===== config.mk =====
export PLATFORM = asap7
export DESIGN_NAME = ref_fetch_sched
export DESIGN_NICKNAME = d
export VERILOG_FILES = /design/src/rtl/ref_fetch_sched.sv
export SDC_FILE = /design/constraint.sdc
export NUM_CORES = 2
export LEC_CHECK = 0
export BUFFER_PORTS_ARGS = -buffer_cell BUFx2_ASAP7_75t_R
export CORE_MARGIN = 1
export CORE_UTILIZATION = 30
export CORNER = TC
export CTS_CLUSTER_DIAMETER = 15
export DETAILED_ROUTE_END_ITERATION = 8
export GPL_ROUTABILITY_DRIVEN = 0
export HOLD_SLACK_MARGIN = 10.0
export PLACE_DENSITY_LB_ADDON = 0.1
export SYNTH_ARGS = -nofsm -noshare
export SYNTH_HDL_FRONTEND = slang
export SYNTH_SLANG_ARGS = --single-unit
export TNS_END_PERCENT = 10

===== constraint.sdc =====
# times in ps, capacitances in fF
create_clock -name clk -period 810 [get_ports clk]
set_input_delay 0 -clock clk [delete_from_list [all_inputs] [get_ports clk]]
set_output_delay 0 -clock clk [all_outputs]
set_load 3 [all_outputs]

===== src/rtl/ref_fetch_sched.sv =====
// Fetch scheduler: walks a frame strip/column/row, prefetches frame-memory words into a FIFO for the SRAM stage.
// Latency: ref_in shows the FIFO head combinationally; a return is visible on ref_in the cycle after mem_rvalid.
// Backpressure: requests are credit-limited by FIFO space and outstanding reads; read_en with an empty FIFO flags underrun.
module ref_fetch_sched #(
    parameter int WIN_ROWS   = 23,
    parameter int COLS       = 482,
    parameter int LINE_WORDS = 482,
    parameter int STRIP_STEP = 16,
    parameter int NUM_STRIPS = 68,
    parameter int FIFO_DEPTH = 32,
    parameter int MAX_OUTST  = 8,
    parameter int AW         = 24
) (
    input  logic          clk,
    input  logic          rst,
    input  logic          start,
    input  logic [AW-1:0] frame_base,
    output logic          mem_req,
    output logic [AW-1:0] mem_addr,
    input  logic          mem_gnt,
    input  logic          mem_rvalid,
    input  logic [63:0]   mem_rdata,
    input  logic          read_en,
    output logic [63:0]   ref_in,
    output logic          sram_rst,
    output logic          busy,
    output logic          frame_done,
    output logic          underrun
);

    localparam int STRIP_WORDS = COLS * WIN_ROWS;
    localparam int RW  = $clog2(WIN_ROWS + 1);
    localparam int CLW = $clog2(COLS + 1);
    localparam int SW  = $clog2(NUM_STRIPS + 1);
    localparam int CNW = $clog2(STRIP_WORDS + 1);
    localparam int FAW = $clog2(FIFO_DEPTH);
    localparam int OW  = $clog2(FIFO_DEPTH + 1);
    localparam int OSW = $clog2(MAX_OUTST + 1);

    localparam logic [RW-1:0]  ROW_LAST    = RW'(WIN_ROWS - 1);
    localparam logic [CLW-1:0] COL_LAST    = CLW'(COLS - 1);
    localparam logic [SW-1:0]  STRIP_LAST  = SW'(NUM_STRIPS - 1);
    localparam logic [CNW-1:0] CNT_LAST    = CNW'(STRIP_WORDS - 1);
    localparam logic [OW-1:0]  OCC_FULL    = OW'(FIFO_DEPTH);
    localparam logic [OW-1:0]  OCC_PREFILL = OW'(WIN_ROWS + 1);
    localparam logic [OW:0]    INFL_LIM    = (OW+1)'(FIFO_DEPTH);
    localparam logic [OSW-1:0] OUT_LIM     = OSW'(MAX_OUTST);
    localparam logic [AW-1:0]  ADDR_LINE   = AW'(LINE_WORDS);
    localparam logic [AW-1:0]  ADDR_STRIP  = AW'(STRIP_STEP * LINE_WORDS);

    typedef enum logic [1:0] {S_IDLE, S_PREFILL, S_STREAM, S_DRAIN} state_t;

    state_t          state, state_n;
    logic            done_evt;
    logic [SW-1:0]   strip;
    logic [CNW-1:0]  cons_cnt;
    logic [RW-1:0]   iss_row;
    logic [CLW-1:0]  iss_col;
    logic [SW-1:0]   iss_strip;
    logic            iss_done;
    logic [AW-1:0]   strip_base, col_top, cur_addr;
    logic [OSW-1:0]  outst;
    logic [63:0]     fifo_mem [FIFO_DEPTH];
    logic [FAW-1:0]  wr_ptr, rd_ptr;
    logic [OW-1:0]   occ;
    logic            sram_rst_q, frame_done_q, underrun_q;

    logic            fifo_empty, fifo_full, start_evt, issue, ret, ret_dec;
    logic            push_ok, pop, cons_evt, last_word;
    logic [OW:0]     inflight;

    assign fifo_empty = (occ == '0);
    assign fifo_full  = (occ == OCC_FULL);
    assign inflight   = (OW+1)'(occ) + (OW+1)'(outst);
    assign start_evt  = (state == S_IDLE) && start;
    assign mem_req    = ((state == S_PREFILL) || (state == S_STREAM)) && !iss_done
                        && (inflight < INFL_LIM) && (outst < OUT_LIM);
    assign issue      = mem_req && mem_gnt;
    assign ret        = mem_rvalid && (state != S_IDLE);
    assign ret_dec    = ret && (outst != '0);
    // DRAIN also flushes: after an underrun the FIFO can hold words nobody will read.
    assign pop        = (read_en || (state == S_DRAIN)) && !fifo_empty;
    assign push_ok    = ret && (!fifo_full || pop);
    assign cons_evt   = (state == S_STREAM) && read_en;
    assign last_word  = (cons_cnt == CNT_LAST);

    assign mem_addr   = cur_addr;
    assign ref_in     = fifo_empty ? '0 : fifo_mem[rd_ptr];
    assign sram_rst   = sram_rst_q;
    assign busy       = (state != S_IDLE);
    assign frame_done = frame_done_q;
    assign underrun   = underrun_q;

    always_comb begin
        state_n  = state;
        done_evt = 1'b0;
        case (state)
            S_IDLE:    if (start) state_n = S_PREFILL;
            S_PREFILL: if (occ >= OCC_PREFILL) state_n = S_STREAM;
            S_STREAM:  if (cons_evt && last_word && (strip == STRIP_LAST)) state_n = S_DRAIN;
            S_DRAIN: begin
                if ((outst == '0) && fifo_empty) begin
                    state_n  = S_IDLE;
                    done_evt = 1'b1;
                end
            end
            default:   state_n = S_IDLE;
        endcase
    end

    always_ff @(posedge clk) begin
        if (rst) begin
            state        <= S_IDLE;
            sram_rst_q   <= 1'b1;
            frame_done_q <= 1'b0;
            underrun_q   <= 1'b0;
            strip        <= '0;
            cons_cnt     <= '0;
        end else begin
            state        <= state_n;
            // released one cycle after entering STREAM, re-asserted as the frame ends
            sram_rst_q   <= !(((state == S_STREAM) || (state == S_DRAIN)) && (state_n != S_IDLE));
            frame_done_q <= done_evt;
            if (start_evt) begin
                underrun_q <= 1'b0;
                strip      <= '0;
                cons_cnt   <= '0;
            end else if (cons_evt) begin
                if (fifo_empty) underrun_q <= 1'b1;
                if (last_word) begin
                    cons_cnt <= '0;
                    if (strip != STRIP_LAST) strip <= strip + 1'b1;
                end else begin
                    cons_cnt <= cons_cnt + 1'b1;
                end
            end
        end
    end

    always_ff @(posedge clk) begin
        if (rst) begin
            iss_row    <= '0;
            iss_col    <= '0;
            iss_strip  <= '0;
            iss_done   <= 1'b0;
            strip_base <= '0;
            col_top    <= '0;
            cur_addr   <= '0;
        end else if (start_evt) begin
            iss_row    <= '0;
            iss_col    <= '0;
            iss_strip  <= '0;
            iss_done   <= 1'b0;
            strip_base <= frame_base;
            col_top    <= frame_base;
            cur_addr   <= frame_base;
        end else if (issue) begin
            if (iss_row != ROW_LAST) begin
                iss_row  <= iss_row + 1'b1;
                cur_addr <= cur_addr + ADDR_LINE;
            end else begin
                iss_row <= '0;
                if (iss_col != COL_LAST) begin
                    iss_col  <= iss_col + 1'b1;
                    col_top  <= col_top + 1'b1;
                    cur_addr <= col_top + 1'b1;
                end else begin
                    iss_col    <= '0;
                    iss_strip  <= iss_strip + 1'b1;
                    strip_base <= strip_base + ADDR_STRIP;
                    col_top    <= strip_base + ADDR_STRIP;
                    cur_addr   <= strip_base + ADDR_STRIP;
                    if (iss_strip == STRIP_LAST) iss_done <= 1'b1;
                end
            end
        end
    end

    always_ff @(posedge clk) begin
        if (rst) begin
            outst <= '0;
        end else begin
            case ({issue, ret_dec})
                2'b10:   outst <= outst + 1'b1;
                2'b01:   outst <= outst - 1'b1;
                default: outst <= outst;
            endcase
        end
    end

    always_ff @(posedge clk) begin
        if (rst) begin
            wr_ptr <= '0;
            rd_ptr <= '0;
            occ    <= '0;
        end else if (start_evt) begin
            wr_ptr <= '0;
            rd_ptr <= '0;
            occ    <= '0;
        end else begin
            if (push_ok) wr_ptr <= wr_ptr + 1'b1;
            if (pop)     rd_ptr <= rd_ptr + 1'b1;
            case ({push_ok, pop})
                2'b10:   occ <= occ + 1'b1;
                2'b01:   occ <= occ - 1'b1;
                default: occ <= occ;
            endcase
        end
    end

    always_ff @(posedge clk) begin
        if (push_ok) fifo_mem[wr_ptr] <= mem_rdata;
    end

endmodule

==> results.md <==
- Area leader, netlist: DFFHQNx1
- Yosys top cell area share: 43.0%
- Number of CTS-inserted buffers: 144
- Gate power share: 28.1%
- Cell count after synthesis: 11900
- Die area: 5250 um2
- CTS tree: built
- Area Overhead vs Synth: 8.34%
- IO Pins: 187
- Largest net degree at the start of global routing: 128
- Status: finished, final reports clean
- Yosys cell types: 43
- Final Max Tran Viols: 0
- Int Pwr: 6.83 mW
- Clock Latency Late Sink: 127 ps
- Nets@finish: 12300
- Root buffer cell: BUFx16f
- Num rows: 260
- Iter 0 DRT Violations: 2323
- Compound-cell area share of the yosys netlist: 26.1%
- First-pass GRT wire length: 62500 um
- Switching Power: 2.87 mW
- # hold bufs at CTS: 885
- F_max: 1.29 GHz
- Worst slew margin: 7.64%
- CP startpoint kind: register
- Critical path capture point type: output port
- WL final: 44500 um
- Vias in the first global route: 94000
- Avg Cell Area, Syn: 0.125 um2
- DR DRC count: 0
- Setup TNS: 0 ps
- R2r endpoint: fifo_mem[4][16]
- Largest family of logic cells by synthesized area: compound AO/OA/AOI/OAI gates
- DR WL M4: 2640 um
- Cell area after layout: 1610 um2
- Worst hold endpoint: fifo_mem[0][22]
- Worst r2r src: state[1]
- Worst hold stages: 9
- CTS Buffer Depth: 4
- Total GRT Usage: 9.75%
- Peak supply drop: 3000 uV
- Number of max-cap violations: 0
- WL per Instance: 3.41 um
- Async SR Flop Fraction: 0%
- CP required: 810 ps
- I/O Buffers: 186
- Post-DP Area: 1470 um2
- Most frequent cells in the layout: 3083 x AO21x1, 2188 x DFFHQNx1, 2035 x NOR2x1
- Initial core utilization: 30.1%
- Dpl cells: 11900
- Most common flop cell mapped by yosys: DFFHQNx1
- Clk sinks: 2193
- Net Sw Frac: 29.6%
- PD cells: 6020 nW/um2
- Die Ht: 72.4 um
- Layout Cells excl Fill: 13000
- Post-synthesis simple-gate area fraction: 23.3%
- WP data arrival: 777 ps
- Worst clock skew: 13.1 ps
- Final min period: 777 ps
- Yosys warns: 1
- Leakage: 1640 nW
- Hold Fails Final Rpt: 0
- Syn nets: 12000
- Setup bufs post-CTS: 0
- Clock network power share: 34.7%
- M3 routed WL: 21600 um
- Final worst-path cycle share: 95.9%
- Worst-path fanout max: 99
- Fraction of final layout cells sized beyond drive strength 1: 25.6%
- Area contributors post-synth: DFFHQNx1 43%, AO21x1 18%, NOR2x1 12%
- # fillers: 22600
- Clock slew at reported path FFs: 16 ps
- Hold_sp: mem_rdata[22]
- Die X: 72.4 um
- R2r worst-path depth: 6
- Post-Syn Area: 1490 um2
- FF-to-FF setup slack: 227 ps
- Synthesis-stage register bit count: 2193
- Leading cell type in the layout, fill and taps excluded: AO21x1
- Unrepaired setup endpoints after global routing: false
- Drt pass-1 iters: 4
- Register area share after synthesis: 43.0%
- Vias: 106000
- XOR/XNOR Fraction of Synth Area: 0.616%
- Sequential power share: 37.2%
- Final antenna-violating net count: 0
- H-tree levels: 4
- Antenna Cells: 0
- Via density per instance: 8.11
- Core area: 4940 um2
- Grt ovf: 0
- Critical path class: reg -> out
- WL M2: 19600 um
- Worst min-delay path class: in -> reg
- Design Power: 9.70 mW
- HPWL after DPL: 23900 um
- Setup-failing EPs final: 0
- Post_cts resized: 0
- Adder-Cell Fraction of Synth Area: 0.0412%
- Worst-Margin Slew: 296 ps
## layer usage
metal	track usage [%]	share of wire, %
M2	24.1	44
M3	20.5	49
M4	1.61	5.9
M5	0.936	1.4
M6	0	0
M7	0	0
## cell type report
type	instances	area [um2]	share of cell area [%]
clock buffer	233	76.3	4.73
clock inverter	24	3.53	0.219
inverter	485	21.4	1.33
multi-input combinational	8054	744	46.1
sequential	2193	640	39.7
tap	782	22.8	1.41
timing repair buffer	1278	105	6.50
## Yosys cell counts, types with 9 or more instances
cell         n
AO21x1    3083
DFFHQNx1  2193
NOR2x1    2035
BUFx2     1133
AND2x2     632
OA211x2    611
NAND2x1    540
INVx1      485
OR3x1      305
AND3x1     169
OA21x2     141
OR2x2      139
OAI21x1     69
AOI21x1     66
XNOR2x2     35
AND4x1      31
AOI211x1    28
OR4x1       23
AO221x1     21
NAND3x1     20
XOR2x2      20
AO32x1      19
OAI22x1     16
BUFx3       11
OR5x1       10
OA221x2      9
## per-stage QoR
stage / setup WS [ps] / hold slack, ps / utilization, %
6_report: 33.1 / 42.2 / 32.6
3_3_place_gp: 222 / 31.6 / 29.7
5_1_grt: 11.0 / 30.7 / 32.6
4_1_cts: 53.8 / 10.2 / 32.6
2_1_floorplan: 378 / 8.20 / -
3_5_place_dp: 218 / 32.5 / 29.7
## power groups by stage
stage	clock network, mW	logic (mW)	registers, mW
after global placement	0	2.67	3.71
after floorplan	0	2.09	3.68
after CTS	3.41	2.76	3.61
after detailed placement	0	2.66	3.71
final	3.36	2.73	3.61
after global routing	3.51	2.87	3.61
## how the worst max path moves through the flow
stage	to	slack, ps	cells after the start
floorplan	occ[5]	378	12
global placement	ref_in[37]	222	8
detailed placement	ref_in[37]	218	8
CTS	ref_in[37]	54	8
global route	ref_in[37]	11	9
finish	ref_in[37]	33	9
## worst max-delay path: stages (launching register included)
cell and delay [ps]:
DFFHQNx3 137, INVx4 84, BUFx10 57, BUFx24 35, OA211x2 101, OR3x1 31
AND3x1 19, OR3x1 29, AND3x1 25, BUFx2 33
## flip-flops by register name, summed over array words and instances, names as in the netlist, named ones only
signal and cells:
fifo_mem 2048, col_top 24, mem_addr 24, strip_base 24, cons_cnt 14, iss_col 9, iss_strip 7, strip 7
occ 6, iss_row 5, rd_ptr 5, wr_ptr 5, outst 4, state 2, frame_done 1, iss_done 1
sram_rst 1, underrun 1
## cells by family (layout without fill, tap and decap cells)
group / count (synthesis) / count (layout)
compound gates: 4075 / 4075
xor+xnor: 57 / 57
fa+ha+maj: 3 / 3
buf+inv: 1630 / 2020
flops: 2193 / 2193
simple gates: 3919 / 3919
Power figures use the tool's default switching activity.
